**config.mk**
```make
export PLATFORM = ihp-sg13g2
export DESIGN_NAME = uart_receiver
export DESIGN_NICKNAME = d
export VERILOG_FILES = /design/src/rtl/uart_receiver.sv
export SDC_FILE = /design/constraint.sdc
export NUM_CORES = 1
export LEC_CHECK = 0
export BUFFER_PORTS_ARGS = -buffer_cell sg13g2_buf_2
export CAP_MARGIN = 20
export CELL_PAD_IN_SITES_DETAIL_PLACEMENT = 0
export CELL_PAD_IN_SITES_GLOBAL_PLACEMENT = 1
export CORE_AREA = 20 20 118 121
export DETAILED_ROUTE_END_ITERATION = 10
export DIE_AREA = 0 0 138 141
export PLACE_DENSITY = 0.71
export SYNTH_ARGS = -nofsm -noshare
export SYNTH_HDL_FRONTEND = slang
export SYNTH_SLANG_ARGS = --single-unit
```
**constraint.sdc**
```tcl
create_clock -name clk -period 1.3 [get_ports clk]
set_input_delay 0 -clock clk [delete_from_list [all_inputs] [get_ports clk]]
set_output_delay 0 -clock clk [all_outputs]
set_load 0.01 [all_outputs]
```
**src/rtl/uart_receiver.sv**
```systemverilog
// UART receive stage: 2-flop RxD synchroniser, 16x-oversampled start/data/parity/stop
// framing, and a one-clk Rx_VALID strobe that publishes the byte with its error flags.
module uart_receiver #(
    parameter int unsigned DATA_BITS  = 8,
    parameter int unsigned PARITY_EN  = 1,
    parameter int unsigned PARITY_ODD = 0
) (
    input  logic                 clk,
    input  logic                 reset,
    input  logic                 Rx_EN,
    input  logic                 sample_ENABLE,
    input  logic                 RxD,
    output logic [DATA_BITS-1:0] Rx_DATA,
    output logic                 Rx_PERROR,
    output logic                 Rx_FERROR,
    output logic                 Rx_VALID
);

    typedef enum logic [2:0] {
        S_IDLE,
        S_START,
        S_DATA,
        S_PARITY,
        S_STOP
    } state_t;

    localparam logic [2:0] BIT_LAST = 3'(DATA_BITS - 1);
    localparam logic       ODD      = (PARITY_ODD != 0);

    logic [1:0]           sync_q;
    logic                 rx;
    state_t               state_q, state_d;
    logic                 armed_q, armed_d;
    logic [3:0]           tick_q, tick_d;
    logic [2:0]           bit_q, bit_d;
    logic [DATA_BITS-1:0] shift_q, shift_d;
    logic                 perr_q, perr_d;
    logic [DATA_BITS-1:0] data_q, data_d;
    logic                 perr_out_q, perr_out_d;
    logic                 ferr_q, ferr_d;
    logic                 valid_q, valid_d;

    assign rx = sync_q[1];

    always_ff @(posedge clk) begin
        if (reset) begin
            sync_q <= '1;
        end else begin
            sync_q <= {sync_q[0], RxD};
        end
    end

    always_ff @(posedge clk) begin
        if (reset) begin
            state_q    <= S_IDLE;
            armed_q    <= 1'b0;
            tick_q     <= '0;
            bit_q      <= '0;
            shift_q    <= '0;
            perr_q     <= 1'b0;
            data_q     <= '0;
            perr_out_q <= 1'b0;
            ferr_q     <= 1'b0;
            valid_q    <= 1'b0;
        end else begin
            state_q    <= state_d;
            armed_q    <= armed_d;
            tick_q     <= tick_d;
            bit_q      <= bit_d;
            shift_q    <= shift_d;
            perr_q     <= perr_d;
            data_q     <= data_d;
            perr_out_q <= perr_out_d;
            ferr_q     <= ferr_d;
            valid_q    <= valid_d;
        end
    end

    always_comb begin
        state_d    = state_q;
        armed_d    = armed_q;
        tick_d     = tick_q;
        bit_d      = bit_q;
        shift_d    = shift_q;
        perr_d     = perr_q;
        data_d     = data_q;
        perr_out_d = perr_out_q;
        ferr_d     = ferr_q;
        valid_d    = 1'b0;

        if (!Rx_EN) begin
            state_d = S_IDLE;
            armed_d = 1'b0;
            tick_d  = '0;
            bit_d   = '0;
        end else if (sample_ENABLE) begin
            // Counter free-runs mod 16; each sample point is where it wraps from 15.
            tick_d = tick_q + 4'd1;
            unique case (state_q)
                S_IDLE: begin
                    tick_d = '0;
                    if (rx) begin
                        armed_d = 1'b1;
                    end else if (armed_q) begin
                        state_d = S_START;
                    end
                end
                S_START: begin
                    if (tick_q == 4'd7) begin
                        tick_d  = '0;
                        bit_d   = '0;
                        state_d = rx ? S_IDLE : S_DATA;
                    end
                end
                S_DATA: begin
                    if (tick_q == 4'd15) begin
                        shift_d = {rx, shift_q[DATA_BITS-1:1]};
                        bit_d   = bit_q + 3'd1;
                        if (bit_q == BIT_LAST) begin
                            state_d = (PARITY_EN != 0) ? S_PARITY : S_STOP;
                        end
                    end
                end
                S_PARITY: begin
                    if (tick_q == 4'd15) begin
                        perr_d  = ((^shift_q) ^ rx) != ODD;
                        state_d = S_STOP;
                    end
                end
                S_STOP: begin
                    if (tick_q == 4'd15) begin
                        // A low stop bit disarms so a held-low break cannot retrigger.
                        armed_d    = rx;
                        state_d    = S_IDLE;
                        tick_d     = '0;
                        bit_d      = '0;
                        valid_d    = 1'b1;
                        data_d     = shift_q;
                        perr_out_d = (PARITY_EN != 0) ? perr_q : 1'b0;
                        ferr_d     = ~rx;
                    end
                end
                default: begin
                    state_d = S_IDLE;
                    tick_d  = '0;
                end
            endcase
        end
    end

    assign Rx_DATA   = data_q;
    assign Rx_PERROR = perr_out_q;
    assign Rx_FERROR = ferr_q;
    assign Rx_VALID  = valid_q;

endmodule

```
==> flow_metrics.py, run 1 <==
metrics = {
    "drt": {
        "finalWirelength_um": 5024,
        "drtPass1Iterations": 4,
        "wl_metal4_um": 56,
        "num_vias": 1436,
        "drtIter0Drc": 115,
        "routed.top_layer": "Metal4",
        "metal3_length_um": 2417,
        "metal2_length_um": 2550,
        "route.detailed.drc": 0,
        "post_drt_wl_per_cell_um": 18.75,
        "ant_nets": 0,
        "vias_per_cell": 5.358,
    },
    "timing": {
        "slew-limit-headroom_pct": 90.97,
        "final_hold_viol_count": 0,
        "drv_fanout": 0,
        "skew_ns": 0.004230,
        "fin_tns_setup_ns": 0,
        "fin_crit_ns": 1.179,
        "finalMaxSlewViolations": 0,
        "final.period_utilization_pct": 90.71,
        "rsz0062_at_grt": "no",
        "fmax_ghz": 0.8480,
        "worst_pin_slew_ns": 0.2265,
        "setup_violations": 0,
    },
    "power_and_ir_drop": {
        "fin_total_pwr_uw": 1947,
        "power.internal_uw": 1656,
        "pwr_density_cell_nw_per_um2": 519.1,
        "combPwrFrac_pct": 2.5,
        "leakagePower_uw": 0.3716,
        "ir_drop_v": 0.003318,
        "netSwitchingFraction_pct": 14.90,
        "p_sw_uw": 290.1,
        "pwr-share-clk_pct": 27.1,
        "p_seq_share_pct": 70.5,
    },
    "placed_design": {
        "hpwl_um": 3859,
        "io_buffers": 15,
        "gp_congestion": 0.4920,
    },
    "setup_path": {
        "worst_setup_path_end_kind": "register",
        "setup.worst_path.start_class": "register",
        "worst_r2r_endpoint": "perr_q",
        "crit_arrival_ns": 1.29,
        "critPathMaxFanout": 7,
        "rr_startpoint": "tick_q[0]",
        "rr_worst_depth": 5,
        "path_class": "register to register",
        "r2r_slack_ns": 0.12,
        "required_ns": 1.41,
        "cp-startpoint": "tick_q[0]",
    },
    "floorplanning": {
        "die_w_um": 138,
        "die_height_um": 141,
        "io_pins": 16,
        "dieArea_um2": 19460,
        "core_area_um2": 9576,
        "fp-row-count": 26,
        "n_tap_cell": 0,
        "start_util_pct": 33.99,
    },
    "logic_synthesis": {
        "ys_warn_count": 1,
        "ys_seq_area_share_pct": 49.67,
        "synth_top_area_share_pct": 49.67,
        "synth.distinct_cells": 31,
        "synth_cells": 199,
        "syn_avg_cell_area_um2": 16.36,
        "synthTopCellsByArea": "dfrbpq_1 (50%), nand2_1 (9.6%), a21oi_1 (8.1%), buf_16 (4.2%), xnor2_1 (3.6%)",
        "synth-seq-cells": 33,
        "syn_area_um2": 3255,
        "synth_area_leader_cell": "dfrbpq_1",
    },
    "hold_path": {
        "hold_start": "reset",
        "hold_end": "shift_q[7]",
        "hold_depth": 3,
        "hold_path_class": "input port to register",
    },
    "global_route": {
        "grt_pass1_wl_um": 8460,
        "grt_pass1_vias": 1520,
        "track_usage_pct": 3.933,
        "grt_max_degree": 9,
        "antenna_found_initial": 0,
        "overflow": 0,
    },
    "final_layout": {
        "area_growth_pct": 15.22,
        "final_util_pct": 39.16,
        "drive_gt1_share_pct": 11.19,
        "fin_nets": 268,
        "antennaDiodeCount": 0,
    },
    "clock_network": {
        "clk_pin_slew_ns": 0.04,
        "cts-buffers-inserted": 9,
        "cts_setup_buffers": 0,
        "insertion_delay_ns": 0.22,
        "ctsLongestPathBuffers": 2,
        "cts_sinks": 33,
        "root_buffer": "buf_4",
        "htree_levels": 3,
        "cts_tree": "built",
    },
    "job": {
        "max_cap_violations": 0,
    },
    "status": {
        "status": "complete, no violations",
    },
}
-- power groups by stage --
stage / Clock, uW / Sequential (uW) / Combinational, uW
after global placement: 0 / 1390 / 39.9
after global routing: 596 / 1370 / 55.1
after detailed placement: 0 / 1390 / 40.0
after CTS: 553 / 1370 / 47.4
after floorplan: 0 / 1390 / 28.3
final: 527 / 1370 / 47.7
-- layout by cell type (no fill, tap or decap), drive strengths merged --
| cell type | synthesis | routed |
|---|---|---|
| nand2 | 43 | 43 |
| buf | 10 | 36 |
| dfrbpq | 33 | 33 |
| tiehi | 1 | 33 |
| a21oi | 29 | 29 |
| inv | 6 | 13 |
| nor2 | 13 | 13 |
| o21ai | 8 | 8 |
| nand3 | 8 | 8 |
| xnor2 | 8 | 8 |
| nand4 | 5 | 5 |
| nor2b | 5 | 5 |
| or2 | 4 | 4 |
| dlygate4sd3 | 0 | 4 |
| and3 | 4 | 4 |
| nand2b | 3 | 3 |
| nand3b | 3 | 3 |
| a21o | 3 | 3 |
| xor2 | 2 | 2 |
| or4 | 2 | 2 |
| a221oi | 2 | 2 |
| nor3 | 2 | 2 |
| a22oi | 1 | 1 |
| mux2 | 1 | 1 |
| and2 | 1 | 1 |
| or3 | 1 | 1 |
| nor4 | 1 | 1 |
-- Yosys cell counts --
cell type	instances
a21o_1	2
a21o_2	1
a21oi_1	29
a221oi_1	2
a22oi_1	1
and2_1	1
and3_1	4
buf_1	6
buf_16	3
buf_4	1
dfrbpq_1	33
inv_1	6
mux2_1	1
nand2_1	43
nand2b_1	3
nand3_1	8
nand3b_1	3
nand4_1	5
nor2_1	10
nor2_2	3
nor2b_1	4
nor2b_2	1
nor3_1	2
nor4_1	1
o21ai_1	8
or2_1	4
or3_1	1
or4_1	2
tiehi	1
xnor2_1	8
xor2_1	2
-- flip-flops by register name, summed over array words and instances (netlist names) --
signal / flops
state_q: 3
sync_q: 2
Rx_PERROR: 1
Rx_FERROR: 1
armed_q: 1
perr_q: 1
tick_q: 4
Rx_VALID: 1
Rx_DATA: 8
shift_q: 8
bit_q: 3
-- repair_timing --
action	in CTS	in global routing
hold buffers	4	0
endpoints found under the setup margin	0	5
gates resized for setup	0	1
hold endpoints to repair	5	0
-- per-layer routing --
layer,global-route usage [%],vias to the layer above
Metal1,-,802
Metal2,9.518,628
Metal3,6.583,6
Metal4,0,0
Metal5,0,-
-- area by class of cell --
cell class / count / area (um2)
clock buffers: 9 / 130.6
clock inverters: 7 / 38.10
fillers: 632 / 5826
inverters: 6 / 32.66
multi-input cells: 149 / 1404
flip-flops and latches: 33 / 1617
tie cells: 33 / 239.5
repair buffers: 31 / 288.5
-- worst max path at each step --
stage                 end  cells past startpoint  slack [ns]
6_report           perr_q                      5        0.12
4_1_cts        Rx_DATA[2]                      6        0.08
3_5_place_dp   Rx_DATA[2]                      6        0.11
5_1_grt        state_q[1]                      5        0.01
2_1_floorplan    bit_q[2]                      6        0.27
3_3_place_gp   Rx_DATA[0]                      6        0.15
-- worst max-delay path: stages, from the launching register on --
cell and delay, ns:
dfrbpq_1 0.24, and3_2 0.22, buf_1 0.12, nand4_1 0.19
or4_1 0.24, nand3_1 0.04
-- cells by family (layout without fill, tap and decap cells) --
family,Yosys count,after routing,synth area share (%)
AO/OA/AOI/OAI,43,43,12.76
buffers and inverters,16,53,6.968
flip-flops,33,33,49.67
multiplexers,1,1,0.5574
other,1,33,0.2230
XOR/XNOR,10,10,4.459
AND/OR/NAND/NOR,95,95,25.36
-- stage by stage --
| stage | std cells | hold slack (ns) | setup WS (ns) | area, um2 |
|---|---|---|---|---|
| after floorplan | 231 | 0.1052 | 0.2737 | 3487 |
| after global placement | 248 | 0.1539 | 0.1503 | 3516 |
| after detailed placement | 248 | 0.1581 | 0.1054 | 3516 |
| after CTS | 268 | 0.2771 | 0.08024 | 3750 |
| after global routing | 268 | 0.2835 | 0.01197 | 3750 |
| final | 268 | 0.2828 | 0.1207 | 3750 |
(Power assumes the default switching activity.)
==> run 2: changes to the inputs <==
--- a/config.mk
+++ b/config.mk
@@ -13,6 +13,8 @@
 export DETAILED_ROUTE_END_ITERATION = 10
 export DIE_AREA = 0 0 138 141
 export PLACE_DENSITY = 0.71
+export REMOVE_ABC_BUFFERS = 1
+export SLEW_MARGIN = 10
 export SYNTH_ARGS = -nofsm -noshare
 export SYNTH_HDL_FRONTEND = slang
 export SYNTH_SLANG_ARGS = --single-unit
==> run 2 against run 1 <==
Against the previous run:
- critical path depth is the same
- clock skew about the same
- fmax rose by 3.0%
- setup slack improved by 0.035 ns
- register-to-register slack better by 0.03 ns
- flip-flop and latch count stayed put
==> flow_metrics.py, run 2 (same netlist as run 1, synthesis figures left out) <==
metrics = {
    "timing": {
        "drv_fanout": 0,
        "final.period_utilization_pct": 88.04,
        "setup_violations": 0,
        "fmax_ghz": 0.8737,
        "rsz0062_at_grt": "no",
        "fin_tns_setup_ns": 0,
        "final_hold_viol_count": 0,
        "finalMaxSlewViolations": 0,
        "slew-limit-headroom_pct": 91.32,
        "skew_ns": 0.004116,
        "worst_pin_slew_ns": 0.2176,
        "fin_crit_ns": 1.145,
    },
    "global_route": {
        "grt_pass1_vias": 1527,
        "grt_max_degree": 9,
        "antenna_found_initial": 0,
        "overflow": 0,
        "grt_pass1_wl_um": 8690,
        "track_usage_pct": 4.043,
    },
    "floorplanning": {
        "fp-row-count": 26,
        "start_util_pct": 33.99,
        "core_area_um2": 9576,
        "dieArea_um2": 19460,
        "die_height_um": 141,
        "n_tap_cell": 0,
        "io_pins": 16,
        "die_w_um": 138,
    },
    "clock_network": {
        "clk_pin_slew_ns": 0.04,
        "cts_tree": "built",
        "ctsLongestPathBuffers": 2,
        "root_buffer": "buf_4",
        "insertion_delay_ns": 0.23,
        "cts_sinks": 33,
        "htree_levels": 3,
        "cts-buffers-inserted": 9,
    },
    "final_layout": {
        "fin_nets": 268,
        "final_common_cell": "nand2_1",
        "area_growth_pct": 14.88,
        "drive_gt1_share_pct": 11.94,
        "antennaDiodeCount": 0,
        "final_util_pct": 39.05,
        "finalInstanceArea_um2": 3739,
        "final_cell_mix": "nand2_1 (42), dfrbpq_1 (33), tiehi (33)",
    },
    "drt": {
        "ant_nets": 0,
        "post_drt_wl_per_cell_um": 19.28,
        "route.detailed.drc": 0,
        "num_vias": 1416,
        "finalWirelength_um": 5167,
        "vias_per_cell": 5.284,
        "drtIter0Drc": 91,
        "drtPass1Iterations": 4,
    },
    "placed_design": {
        "gp_congestion": 0.4868,
        "hpwl_um": 3921,
        "io_buffers": 15,
        "dpl_cell_area_um2": 3518,
    },
    "status": {
        "status": "complete, no violations",
    },
    "hold_path": {
        "hold_path_class": "input port to register",
        "hold_start": "reset",
    },
    "setup_path": {
        "critPathMaxFanout": 8,
        "worst_setup_path_end_kind": "register",
        "rr_startpoint": "tick_q[0]",
        "cp-startpoint": "tick_q[0]",
        "crit_arrival_ns": 1.24,
        "setup.worst_path.start_class": "register",
        "required_ns": 1.40,
        "path_class": "register to register",
    },
    "power_and_ir_drop": {
        "fin_total_pwr_uw": 1944,
        "leakagePower_uw": 0.3687,
        "ir_drop_v": 0.004423,
        "pwr_density_cell_nw_per_um2": 519.8,
    },
    "job": {
        "max_cap_violations": 0,
    },
}
-- run 2: what timing repair did --
action,in CTS,in global routing
gates resized for setup,0,1
hold buffers,2,0
setup buffers,0,2
setup endpoints to repair,0,5
hold endpoints to repair,2,0
-- run 2: power by group --
group / total (uW) / switching, uW / internal (uW)
clock network: 527 / 257 / 269
logic: 45.2 / 30.8 / 14.4
registers: 1370 / 2.30 / 1370
total: 1940 / 290 / 1650
-- run 2: critical path, cell delays in order, from the launching register on --
cell      delay [ns]
dfrbpq_1        0.24
and3_1          0.26
nand2_1         0.10
a21o_1          0.15
or4_1           0.19
a21oi_1         0.07
-- run 2: layout make-up --
class | count | area [um2]
clock buffers | 9 | 130.6
inverters | 6 | 32.66
clock inverters | 7 | 38.10
repair buffers | 31 | 274.0
multi-input cells | 149 | 1408
tie cells | 33 | 239.5
flip-flops and latches | 33 | 1617
fillers | 640 | 5837
-- run 2: through the flow --
step | hold WS, ns | cells | setup WS [ns]
global route | 0.08568 | 268 | 0.04672
CTS | 0.07636 | 266 | 0.1089
detailed placement | 0.1666 | 248 | 0.1349
global placement | 0.1655 | 248 | 0.1405
floorplan | 0.05272 | 221 | 0.1533
finish | 0.07736 | 268 | 0.1555
-- run 2: metal layers --
layer | track usage (%) | wire length [um]
Metal4 | 0 | 57
Metal3 | 6.278 | 2224
Metal5 | 0 | 0
Metal2 | 10.45 | 2884
-- run 2: final timing paths --
kind / to / slack, ns / cells after the start
worst max register to register: bit_q[2] / 0.16 / 5
worst min-delay path: Rx_DATA[6] / 0.08 / 3
worst min register to register: sync_q[1] / 0.28 / 1
worst max-delay path: bit_q[2] / 0.16 / 5
